<file path="config.mk">
export PLATFORM = ihp-sg13g2
export DESIGN_NAME = multicycle_seq_ctrl
export DESIGN_NICKNAME = d
export VERILOG_FILES = /design/src/rtl/multicycle_pkg.sv /design/src/rtl/multicycle_seq_ctrl_op_decode.sv /design/src/rtl/multicycle_seq_ctrl.sv
export SDC_FILE = /design/constraint.sdc
export NUM_CORES = 1
export LEC_CHECK = 0
export BUFFER_PORTS_ARGS = -buffer_cell sg13g2_buf_1
export CAP_MARGIN = 30
export CORE_ASPECT_RATIO = 0.6
export CORE_MARGIN = 20
export CORE_UTILIZATION = 49
export DETAILED_ROUTE_END_ITERATION = 16
export HOLD_SLACK_MARGIN = 0.03
export PLACE_DENSITY = 0.74
export SLEW_MARGIN = 40
export SYNTH_ARGS = -nofsm -noshare
export SYNTH_HDL_FRONTEND = slang
export SYNTH_SLANG_ARGS = --single-unit
</file>
<file path="constraint.sdc">
create_clock -name clk -period 1.54 [get_ports clk]
set_input_delay 0.231 -clock clk [delete_from_list [all_inputs] [get_ports clk]]
set_output_delay 0.231 -clock clk [all_outputs]
set_load 0.01 [all_outputs]
</file>
<file path="src/rtl/multicycle_pkg.sv">
// Shared types and encodings for the LEGv8 multi-cycle sequencing controller.
package multicycle_pkg;

    typedef enum logic [2:0] {
        IDLE, FETCH, DECODE, EXEC, MEM, WB, HALTED, ERROR
    } state_t;

    typedef enum logic [3:0] {
        ADDI, ADDS, SUBS, LDUR, STUR, CBZ, B, BLT, HALT, ILLEGAL
    } iclass_t;

    localparam logic [9:0]  OPC_ADDI   = 10'b1001000100;
    localparam logic [10:0] OPC_ADDS   = 11'b10101011000;
    localparam logic [10:0] OPC_SUBS   = 11'b11101011000;
    localparam logic [10:0] OPC_LDUR   = 11'b11111000010;
    localparam logic [10:0] OPC_STUR   = 11'b11111000000;
    localparam logic [7:0]  OPC_CBZ    = 8'b10110100;
    localparam logic [7:0]  OPC_BCOND  = 8'b01010100;
    localparam logic [4:0]  COND_LT    = 5'b01011;
    localparam logic [5:0]  OPC_B      = 6'b000101;
    localparam logic [31:0] INSTR_HALT = 32'hD440_0000;

    localparam logic [2:0] ALU_PASS_B = 3'b000;
    localparam logic [2:0] ALU_ADD    = 3'b010;
    localparam logic [2:0] ALU_SUB    = 3'b011;
    localparam logic [2:0] ALU_AND    = 3'b100;
    localparam logic [2:0] ALU_OR     = 3'b101;
    localparam logic [2:0] ALU_XOR    = 3'b110;

endpackage

</file>
<file path="src/rtl/multicycle_seq_ctrl_op_decode.sv">
// Combinational instruction classifier on the held instruction word.
module op_decode
    import multicycle_pkg::*;
(
    input  logic [31:0] ir,
    output iclass_t     iclass
);

    // HALT is an exact word match, so it is tested before the opcode fields
    always_comb begin
        iclass = ILLEGAL;
        if (ir == INSTR_HALT)                                  iclass = HALT;
        else if (ir[31:22] == OPC_ADDI)                        iclass = ADDI;
        else if (ir[31:21] == OPC_ADDS)                        iclass = ADDS;
        else if (ir[31:21] == OPC_SUBS)                        iclass = SUBS;
        else if (ir[31:21] == OPC_LDUR)                        iclass = LDUR;
        else if (ir[31:21] == OPC_STUR)                        iclass = STUR;
        else if (ir[31:24] == OPC_CBZ)                         iclass = CBZ;
        else if (ir[31:24] == OPC_BCOND && ir[4:0] == COND_LT) iclass = BLT;
        else if (ir[31:26] == OPC_B)                           iclass = B;
    end

endmodule

</file>
<file path="src/rtl/multicycle_seq_ctrl.sv">
// Multi-cycle FETCH/DECODE/EXEC/MEM/WB sequencer with memory handshakes,
// NZVC flag register, wait-state timeout and retired-instruction counter.
//
// state  | meaning
// IDLE   | one cycle after reset release
// FETCH  | imem_req held until imem_ack; IR loaded on ack
// DECODE | register read, classify IR
// EXEC   | ALU step; branches retire here
// MEM    | dmem_req held until dmem_ack (LDUR/STUR)
// WB     | register write-back, retire
// HALTED | HALT retired, wait for reset
// ERROR  | illegal opcode or memory timeout, wait for reset
module multicycle_seq_ctrl
    import multicycle_pkg::*;
#(
    parameter int MEM_TIMEOUT = 16,
    parameter int CNT_W       = 32
)(
    input  logic             clk,
    input  logic             rst,
    input  logic [31:0]      instruction,
    output logic             imem_req,
    input  logic             imem_ack,
    output logic             dmem_req,
    output logic             dmem_we,
    input  logic             dmem_ack,
    input  logic             zero,
    input  logic             negative,
    input  logic             overflow,
    input  logic             carry_out,
    output logic             ir_load,
    output logic             pc_write,
    output logic             br_taken,
    output logic             uncond_br,
    output logic             reg2loc,
    output logic             alu_src,
    output logic             mem_to_reg,
    output logic             reg_write,
    output logic [2:0]       alu_op,
    output logic [3:0]       flags,
    output logic             halted,
    output logic             error,
    output logic [CNT_W-1:0] instr_count
);

    localparam int TMR_W = $clog2(MEM_TIMEOUT + 1);

    state_t           state, state_nxt;
    iclass_t          iclass;
    logic [31:0]      ir;
    logic [TMR_W-1:0] tmr;
    logic             waiting;
    logic             retire;

    op_decode u_op_decode (.ir(ir), .iclass(iclass));

    always_ff @(posedge clk or negedge rst) begin
        if (!rst) state <= IDLE;
        else      state <= state_nxt;
    end

    assign waiting = (state == FETCH && !imem_ack) || (state == MEM && !dmem_ack);
    assign retire  = pc_write || (state == DECODE && iclass == HALT);

    // Wait-state timer reloads whenever no handshake is pending
    always_ff @(posedge clk or negedge rst) begin
        if (!rst) begin
            ir          <= '0;
            tmr         <= '0;
            flags       <= '0;
            instr_count <= '0;
        end else begin
            if (ir_load) ir <= instruction;
            if (waiting) tmr <= tmr - TMR_W'(1);
            else         tmr <= TMR_W'(MEM_TIMEOUT - 1);
            if (state == EXEC && (iclass == ADDS || iclass == SUBS))
                flags <= {negative, zero, overflow, carry_out};
            if (retire) instr_count <= instr_count + CNT_W'(1);
        end
    end

    always_comb begin
        state_nxt = state;
        case (state)
            IDLE:   state_nxt = FETCH;
            FETCH:  if (imem_ack)        state_nxt = DECODE;
                    else if (tmr == '0)  state_nxt = ERROR;
            DECODE: case (iclass)
                        HALT:    state_nxt = HALTED;
                        ILLEGAL: state_nxt = ERROR;
                        default: state_nxt = EXEC;
                    endcase
            EXEC:   case (iclass)
                        ADDI, ADDS, SUBS: state_nxt = WB;
                        LDUR, STUR:       state_nxt = MEM;
                        CBZ, B, BLT:      state_nxt = FETCH;
                        default:          state_nxt = ERROR;
                    endcase
            MEM:    if (dmem_ack)        state_nxt = (iclass == LDUR) ? WB : FETCH;
                    else if (tmr == '0)  state_nxt = ERROR;
            WB:     state_nxt = FETCH;
            HALTED: state_nxt = HALTED;
            ERROR:  state_nxt = ERROR;
            default: state_nxt = ERROR;
        endcase
    end

    // ALU controls stay valid through MEM and WB so the datapath result is stable
    always_comb begin
        imem_req   = 1'b0;
        dmem_req   = 1'b0;
        dmem_we    = 1'b0;
        ir_load    = 1'b0;
        pc_write   = 1'b0;
        br_taken   = 1'b0;
        uncond_br  = 1'b0;
        reg2loc    = 1'b0;
        alu_src    = 1'b0;
        mem_to_reg = 1'b0;
        reg_write  = 1'b0;
        alu_op     = ALU_PASS_B;
        halted     = (state == HALTED);
        error      = (state == ERROR);
        if (state == EXEC || state == MEM || state == WB) begin
            case (iclass)
                ADDI:       begin alu_src = 1'b1; alu_op = ALU_ADD; end
                ADDS:       alu_op = ALU_ADD;
                SUBS:       alu_op = ALU_SUB;
                LDUR:       begin alu_src = 1'b1; alu_op = ALU_ADD; end
                STUR:       begin alu_src = 1'b1; alu_op = ALU_ADD; reg2loc = 1'b1; end
                CBZ:        reg2loc = 1'b1;
                default:    alu_op = ALU_PASS_B;
            endcase
        end
        case (state)
            FETCH: begin
                imem_req = 1'b1;
                ir_load  = imem_ack;
            end
            EXEC: begin
                case (iclass)
                    CBZ:     begin pc_write = 1'b1; br_taken = zero; end
                    B:       begin pc_write = 1'b1; br_taken = 1'b1; uncond_br = 1'b1; end
                    BLT:     begin pc_write = 1'b1; br_taken = flags[3] ^ flags[1]; end
                    default: pc_write = 1'b0;
                endcase
            end
            MEM: begin
                dmem_req = 1'b1;
                dmem_we  = (iclass == STUR);
                pc_write = dmem_ack && (iclass == STUR);
            end
            WB: begin
                reg_write  = 1'b1;
                mem_to_reg = (iclass == LDUR);
                pc_write   = 1'b1;
            end
            default: pc_write = 1'b0;
        endcase
    end

endmodule

</file>
==> results of run 1 <==
==> flip-flops by register name (all words and copies together), names as in the netlist <==
register and cells:
instr_count 32, ir 32, tmr 5, flags 4
state 3
==> metal layers <==
layer | vias to the layer above | track usage (%) | part of all wire, %
Metal1 | 1592 | - | -
Metal2 | 1465 | 19.4 | 53
Metal3 | 46 | 12.7 | 45
Metal4 | 4 | 0 | 1.5
Metal5 | - | 0 | 0.35
==> stage by stage <==
step	worst slack [ns]	hold WS (ns)	instance area (µm²)	power, W
final	-0.0312	0.104	8920	0.00714
after global routing	-0.126	0.103	8920	0.00740
after CTS	-0.0229	0.0916	8530	0.00697
after detailed placement	-0.00831	0.280	7680	0.00470
after global placement	-0.0144	0.275	7680	0.00467
after floorplan	0.0136	0.276	6650	0.00424
==> cell usage after synthesis (5+ instances only) <==
master	instances	area share (%)
sg13g2_a21oi_1	13	1.8
sg13g2_and2_1	8	1.1
sg13g2_and3_1	5	0.95
sg13g2_buf_1	8	0.87
sg13g2_dfrbpq_1	76	56
sg13g2_inv_1	13	1.1
sg13g2_mux2_1	34	9.3
sg13g2_nand2_1	17	1.9
sg13g2_nand2b_1	7	0.95
sg13g2_nand3_1	10	1.4
sg13g2_nand4_1	16	2.6
sg13g2_nor2_1	15	1.6
sg13g2_nor2b_1	6	0.82
sg13g2_nor3_1	18	2.5
sg13g2_nor4_1	9	1.5
sg13g2_o21ai_1	13	1.8
sg13g2_xnor2_1	19	4.1
sg13g2_xor2_1	16	3.5
==> final timing paths <==
kind / endpoint / slack, ns / depth (start not counted)
max: instr_count[15] / -0.03 / 9
max reg2reg: instr_count[15] / -0.03 / 9
min in group asynchronous: instr_count[20] / 0.22 / 1
min: ir[23] / 0.10 / 3
min reg2reg: instr_count[22] / 0.29 / 1
max in group asynchronous: ir[29] / 0.84 / 3
==> repair_timing <==
action / CTS / global route
cloned: 0 / 0
setup buffers: 4 / 21
resized for setup: 14 / 42
setup endpoints to repair: 16 / 36
pin swaps: 10 / 31
==> cells by family (layout without fill, tap and decap cells) <==
kind of cell	Yosys count	count (layout)	synth area share [%]
and+or+nand+nor	131	131	19.6
DFF	76	76	56.0
xor gates and xnor gates	35	35	7.64
muxes	34	34	9.27
AOI/OAI and AO/OA	30	30	4.31
buffers and inverters	27	205	3.14
other	1	1	0.109
==> where the power goes <==
| part | switching, W | internal (W) |
|---|---|---|
| sequential | 0.000210 | 0.00332 |
| clock | 0.000646 | 0.00156 |
| combinational | 0.000737 | 0.000672 |
| total | 0.00159 | 0.00555 |
==> cells in the final DEF (no fill, tap or decap), types with 2 or more instances in the layout <==
cell	synthesis	final
sg13g2_nor4_2	3	10
sg13g2_mux2_1	34	34
sg13g2_nor2_2	0	8
sg13g2_o21ai_1	13	13
sg13g2_dfrbpq_2	0	3
sg13g2_buf_1	8	144
sg13g2_nand3_1	10	10
sg13g2_and2_1	8	7
sg13g2_nor3_2	1	12
sg13g2_or4_1	4	4
sg13g2_buf_2	3	17
sg13g2_nand2_1	17	16
sg13g2_xor2_1	16	16
sg13g2_a21oi_1	13	11
sg13g2_nand2b_1	7	7
sg13g2_xnor2_1	19	19
sg13g2_nor4_1	9	2
sg13g2_nand3b_1	3	3
sg13g2_nor3_1	18	7
sg13g2_or2_1	3	3
sg13g2_and4_1	4	4
sg13g2_a21oi_2	0	2
sg13g2_nor2b_1	6	5
sg13g2_buf_16	0	16
sg13g2_nand4_1	16	16
sg13g2_buf_8	1	10
sg13g2_dfrbpq_1	76	73
sg13g2_and3_2	1	2
sg13g2_and3_1	5	4
sg13g2_inv_1	13	16
sg13g2_a21o_1	2	2
sg13g2_nor2_1	15	7
==> worst max-delay path, delay by kind of cell, from the launching register on <==
family / cells / cell delay (ns)
flops: 1 / 0.20
xor+xnor: 1 / 0.15
buf+inv: 2 / 0.22
compound gates: 2 / 0.18
simple gates: 4 / 0.69
==> layout make-up <==
| cell class | count | share of cell area (%) |
|---|---|---|
| inverters | 13 | 0.813 |
| clock buffers | 17 | 8.40 |
| flip-flops and latches | 76 | 41.8 |
| repair buffers | 171 | 16.0 |
| clock inverters | 4 | 0.244 |
| tie cells | 1 | 0.0813 |
| multi-input cells | 230 | 32.7 |
==> metrics list, run 1 <==
- Counting tap cells, the placed design contains a total of between 400 and 500 instances.
- Overall global routing resource usage: 7.85%
- Source of the critical timing path: ir[30]
- Max incr delay on CP: approximately 0.21 ns
* Run status: finished, violations left
* Max-cap violations: 0
- The number of nets in the synthesized netlist is ~370.
* Cell Area, Synth: 6650 µm²
- Number of antenna-violating nets in the routed design: 0
- Number of standard cells in the final layout excluding fillers: 512
- Synthesized instance count: between 300 and 400
- Core region area: about 13000 µm²
* Total number of vias: just over 3000
* First-pass GRT wire length: 22100 µm
* Tightest Pin Transition: roughly 0.27 ns
- For this run, the leading register cell type out of synthesis is sg13g2_dfrbpq_1.
* Register area share after synthesis: approximately 56%
* Die Span X: between 150 and 200 µm
- The startpoint identified for the worst hold timing path is instruction[23].
- The number of antenna violations at the first check in global routing is 0.
- Metal2 routed wirelength after detailed routing: roughly 7800 µm
- Headroom to the max-slew limit came out at between 80% and 90%.
- At the end of the flow, the number of nets in the layout was 550.
- Once detailed placement completed, the half-perimeter wirelength came to approximately 11000 µm.
- Counting I/O delays and the setup requirement, the final critical path takes ~1.6 ns.
- In this run the core area contains 23 standard-cell rows.
- In this run the worst hold path is classified as in2reg.
* Count of buffers inserted at the top-level ports: 90
- For this run, design rule violations remaining after detail routing come to 0.
- Derived from the worst setup path, the maximum achievable clock frequency is between 0.6 and 0.7 GHz.
- Mean number of vias per cell: about 6.1
* Fill cell count: just under 600
- Library cell used as clock root buffer: sg13g2_buf_8
* Pins over their fanout limit: 1
* Hold-fix buffer count after cts: 0
- Of all nets on the critical path, the largest fanout is 8.
- Reg clk slew, reported paths: approximately 0.03 ns
* Max-slew violation count: 0
- CP dominant cell by count: sg13g2_nor4_2
- The final critical path takes up 102% of the cycle.
- Routed wire per std cell: ~29 µm
- TritonCTS clock tree: done
- Power density cells: approximately 800 nW/µm²
* Cell breakdown of the critical path: nand3b_1 -> nor4_2 -> and3_2 -> a21o_1 -> a221oi_1 -> buf_4 -> buf_1 -> nor4_2 -> xor2_1
- Worst-case clock skew: about 0.0054 ns
- No sink is reached through more buffers than the 2 on the longest clock path.
* Effective utilization at floorplan: about 51%
* Setup slack after layout: -0.0312 ns
* Category of the critical setup timing path: reg2reg
- Area of all sequential standard cells: 3730 µm²
- The final reports fail on fanout limit, setup timing.
- STA classifies the critical path startpoint as a flip-flop.
* Final hold violations: 0
- For this design the static power due to leakage is between 300 and 400 nW.
- In this run, synthesis produced a sequential element count of 76.
- Total Die Area: 24800 µm²
- Setup repair after global routing missed its margin: true
* Multi-input gate area in the final layout: 2920 µm²
- Mean cell area of the mapped netlist: about 20 µm²
- The post-route netlist has 16.6% of its cells at a drive strength greater than 1.
- H-tree levels: 4
- Routability-driven placement finished with a final weighted congestion of 0.525.
- Final global-route overflow total: 0
- Total inserted antenna cells: 0
- CTS Sinks: 76
* Critical path data required time: 1.70 ns
* Clock latency on the worst-skew pair: approximately 0.29 ns
- Sum of Metal4 wire segment lengths after detailed routing: between 200 and 250 µm
- The slowest stage of the critical path belongs to the cell sg13g2_and3_2.
* Number of clock buffers inserted by TritonCTS: 17
- STA puts the critical path data arrival time at 1.73 ns.
- Number of library cell types mapped by synthesis: 33
- IO Count: around 90
* Wire length after detailed routing: roughly 15000 µm
- Across the VDD grid, the largest voltage drop is ~35 mV.
* Pin count of the biggest net entering global routing: 17
* Area Overhead vs Synth: 34.2%
- The worst setup path is captured at a flip-flop.
- For this run, the number of Yosys warnings is 1.
* Final setup violation count: 6
* Routed length on Metal3: 6600 µm
- Fin util: approximately two thirds
* Violation count after the first detailed-routing iteration: 264
- The via count of the first global-routing pass is ~3200.
* Overall die height: between 100 and 150 µm
- The first TritonRoute pass finished after 4 iterations.
- Total negative slack for setup checks: -0.112 ns
- Across the placement rows, the number of tap cells is 0.
- Launch point of the worst reg-to-reg path: ir[30]
No activity file was read; power rests on OpenSTA's default activity.
==> inputs of run 2 (changes only) <==
--- a/config.mk
+++ b/config.mk
@@ -6,9 +6,8 @@
 export NUM_CORES = 1
 export LEC_CHECK = 0
 export BUFFER_PORTS_ARGS = -buffer_cell sg13g2_buf_1
-export CAP_MARGIN = 30
-export CORE_ASPECT_RATIO = 0.6
-export CORE_MARGIN = 20
+export CAP_MARGIN = 20
+export CORE_MARGIN = 30
 export CORE_UTILIZATION = 49
 export DETAILED_ROUTE_END_ITERATION = 16
 export HOLD_SLACK_MARGIN = 0.03
==> run 2 against run 1 <==
The run still ends with fanout limit, setup timing unresolved; combinational power decreased by 6%; non-clock buffer count is 2 lower; clock skew fell by 0.0011 ns; sequential share of layout area is 2.2 points higher; critical path type unchanged.
==> metrics list, run 2 (synthesized netlist as in run 1, its figures left out) <==
- The max-fanout violation count is 1 (unchanged).
- Wire length after detailed routing: 14700 µm (+0.46%)
- Final period utilization: 103% (+1.2 points)
* Overall global routing resource usage: 6.19% (-1.7 points)
- The clock sink count is 76 (unchanged).
- Worst r2r path cells: 10 (+1)
- STA classifies the critical path endpoint as a flip-flop.
- The initial cell density of the core was 50.5% (-0.43 points).
- The number of cells traversed by the worst hold path was 3 (unchanged).
- Post-DP HPWL: 11500 µm (+2.7%)
- Antenna violations before repair: 0 (unchanged)
- The latest clock arrival within the worst-skew pair is 0.33 ns (+0.04 ns).
* Final instance area: 8490 µm² (-4.9%)
- The total of buffers placed on input and output ports came to 90 (unchanged).
- Final critical-path required period: 1.59 ns (+0.0191 ns)
- H-tree levels: 4 (unchanged)
- Max-slew violation count: 0 (unchanged)
- Max-cap violations: 0 (unchanged)
- Violations in the final reports: fanout limit, setup timing
- The required time at the endpoint of the critical path came to 1.75 ns (+0.05 ns).
- Setup slack after layout: -0.0503 ns (-0.0191 ns)
- The number of buffers created by CTS came to 17 (unchanged).
- Share of layout cells above drive strength 1: 17.8% (+1.2 points)
- Largest registers: instr_count: 32 flops, ir: 32 flops, tmr: 5 flops
- The violation count after the first detailed-route iteration was 125 (-53%).
- The arrival time at the worst endpoint was 1.80 ns (+0.07 ns).
- The global-route wire length before repair is 21300 µm (-3.7%).
- The worst setup path is of the reg2reg kind.
* Via count of the first global-routing pass: 3057 (-4.8%)
- The run finished, with violations left.
- The leakage power figure was 340 nW (+3.9%).
- The per-cell via count in the routed design came to 5.85 (-3.6%).
- Final global-route overflow total: 0 (unchanged)
- The maximum number of pins on one net before global-route repair was 17 (unchanged).
- The largest voltage drop on the vdd net was 20.2 mV (-42%).
- Number of standard-cell rows in the floorplan: 30 (+30%)
- The tapcell count was 0 (unchanged).
- Tightest Pin Transition: 0.248 ns (-0.0262 ns)
* Power density cells: 722 nW/µm² (-9.8%)
* Count of unresolved DRC violations after routing: 0 (unchanged)
- Leaving out fill and tap cells, the most frequent cell in the layout is sg13g2_buf_1.
* Maximum operating frequency: 0.629 GHz (-1.2%)
- The width of the die was 177 µm (-7.3%).
- Hold/Removal Path Class: in2reg
- IO Count: 92 (unchanged)
- The placeable core region is 13200 µm² (+0.85%).
- Number of antenna-violating nets in the routed design: 0 (unchanged)
* Crit start category: flip-flop
- Area Overhead vs Synth: 27.6%
- The antenna diode instance count is 0 (unchanged).
- The average routed wire per standard cell is 28.9 µm (+0.85%).
- Total number of vias: 2983 (-4.0%)
* Final hold violations: 0 (unchanged)
* Instance area at placement: 7600 µm² (-1.1%)
- TritonCTS built the clock tree.
- Worst-case clock skew: 0.00437 ns (-0.00105 ns)
- The worst hold margin was 0.0575 ns (-0.0469 ns).
* Gpl congestion: 0.552 (+5.3%)
* Drt pass-1 iters: 6 (+2)
* Maximum clock insertion buffer count: 2 (unchanged)
* Total Die Area: 31200 µm² (+26%)
- Headroom to the max-slew limit: 90.1% (+1.0 points)
* Library cell used as clock root buffer: sg13g2_buf_4
- Final setup violation count: 17 (+11)
- The chip height came to 177 µm (+36%).
* Final nets: 548 (-0.36%)
- Reg clk slew, reported paths: 0.03 ns (about the same)
- Setup repair after global routing could not meet its margin everywhere.
* Commonest non-fill, non-tap cells in the layout: sg13g2_buf_1 (137), sg13g2_dfrbpq_1 (72), sg13g2_mux2_1 (34)
- The critical-path maximum fanout was 7 (-1).
run 2: final cells by class:
class | instances | area, µm²
fillers | 666 | 4680
flip-flops and latches | 76 | 3730
multi-input cells | 230 | 2930
repair buffers | 169 | 1340
clock buffers | 17 | 392
inverters | 13 | 70.8
clock inverters | 4 | 21.8
tie cells | 1 | 7.26
run 2: metrics by stage:
stage	setup slack [ns]	utilization, %	instances	setup TNS [ns]	power (W)
final	-0.0503	64.4	510	-0.338	0.00613
after global routing	-0.166	64.4	510	-3.04	0.00639
after CTS	-0.0289	61.8	493	-0.0746	0.00604
after detailed placement	-0.0144	57.7	462	-0.0290	0.00468
after global placement	-0.00155	57.7	462	-0.00155	0.00464
after floorplan	0.0136	-	334	0	0.00424
run 2: worst paths after layout:
path                                    to            start  slack, ns
max in group asynchronous  instr_count[17]              rst       0.90
max reg2reg                instr_count[17]            ir[2]      -0.05
min                                 ir[30]  instruction[30]       0.06
max                        instr_count[17]            ir[2]      -0.05
min reg2reg                instr_count[16]  instr_count[16]       0.29
min in group asynchronous  instr_count[19]              rst       0.25
run 2: power by group:
part / switching [W] / internal, W
Clock: 0.000498 / 0.000789
Combinational: 0.000691 / 0.000626
Sequential: 0.000209 / 0.00332
run 2: worst max-delay path, stage by stage (launching register included):
cell	delay, ns
sg13g2_dfrbpq_2	0.19
sg13g2_or4_1	0.25
sg13g2_o21ai_1	0.12
sg13g2_a22oi_1	0.11
sg13g2_buf_1	0.09
sg13g2_mux2_1	0.11
sg13g2_o21ai_1	0.17
sg13g2_buf_2	0.16
sg13g2_buf_1	0.08
sg13g2_nand3_1	0.09
sg13g2_xnor2_1	0.10
run 2: routing by layer:
layer | part of all wire (%) | GRT usage, % | wire length (µm) | vias up
Metal1 | - | - | - | 1591
Metal3 | 42 | 9.41 | 6110 | 57
Metal2 | 56 | 16.1 | 8270 | 1332
Metal4 | 2.2 | 0 | 328 | 3
Metal5 | 0.088 | 0 | 13 | -
run 2: repair_timing:
| item | 4_1_cts | 5_1_grt |
|---|---|---|
| pin swaps | 13 | 28 |
| resized for setup | 15 | 42 |
| hold buffers | 0 | 0 |
| endpoints found under the setup margin | 18 | 39 |
| setup buffers | 10 | 19 |
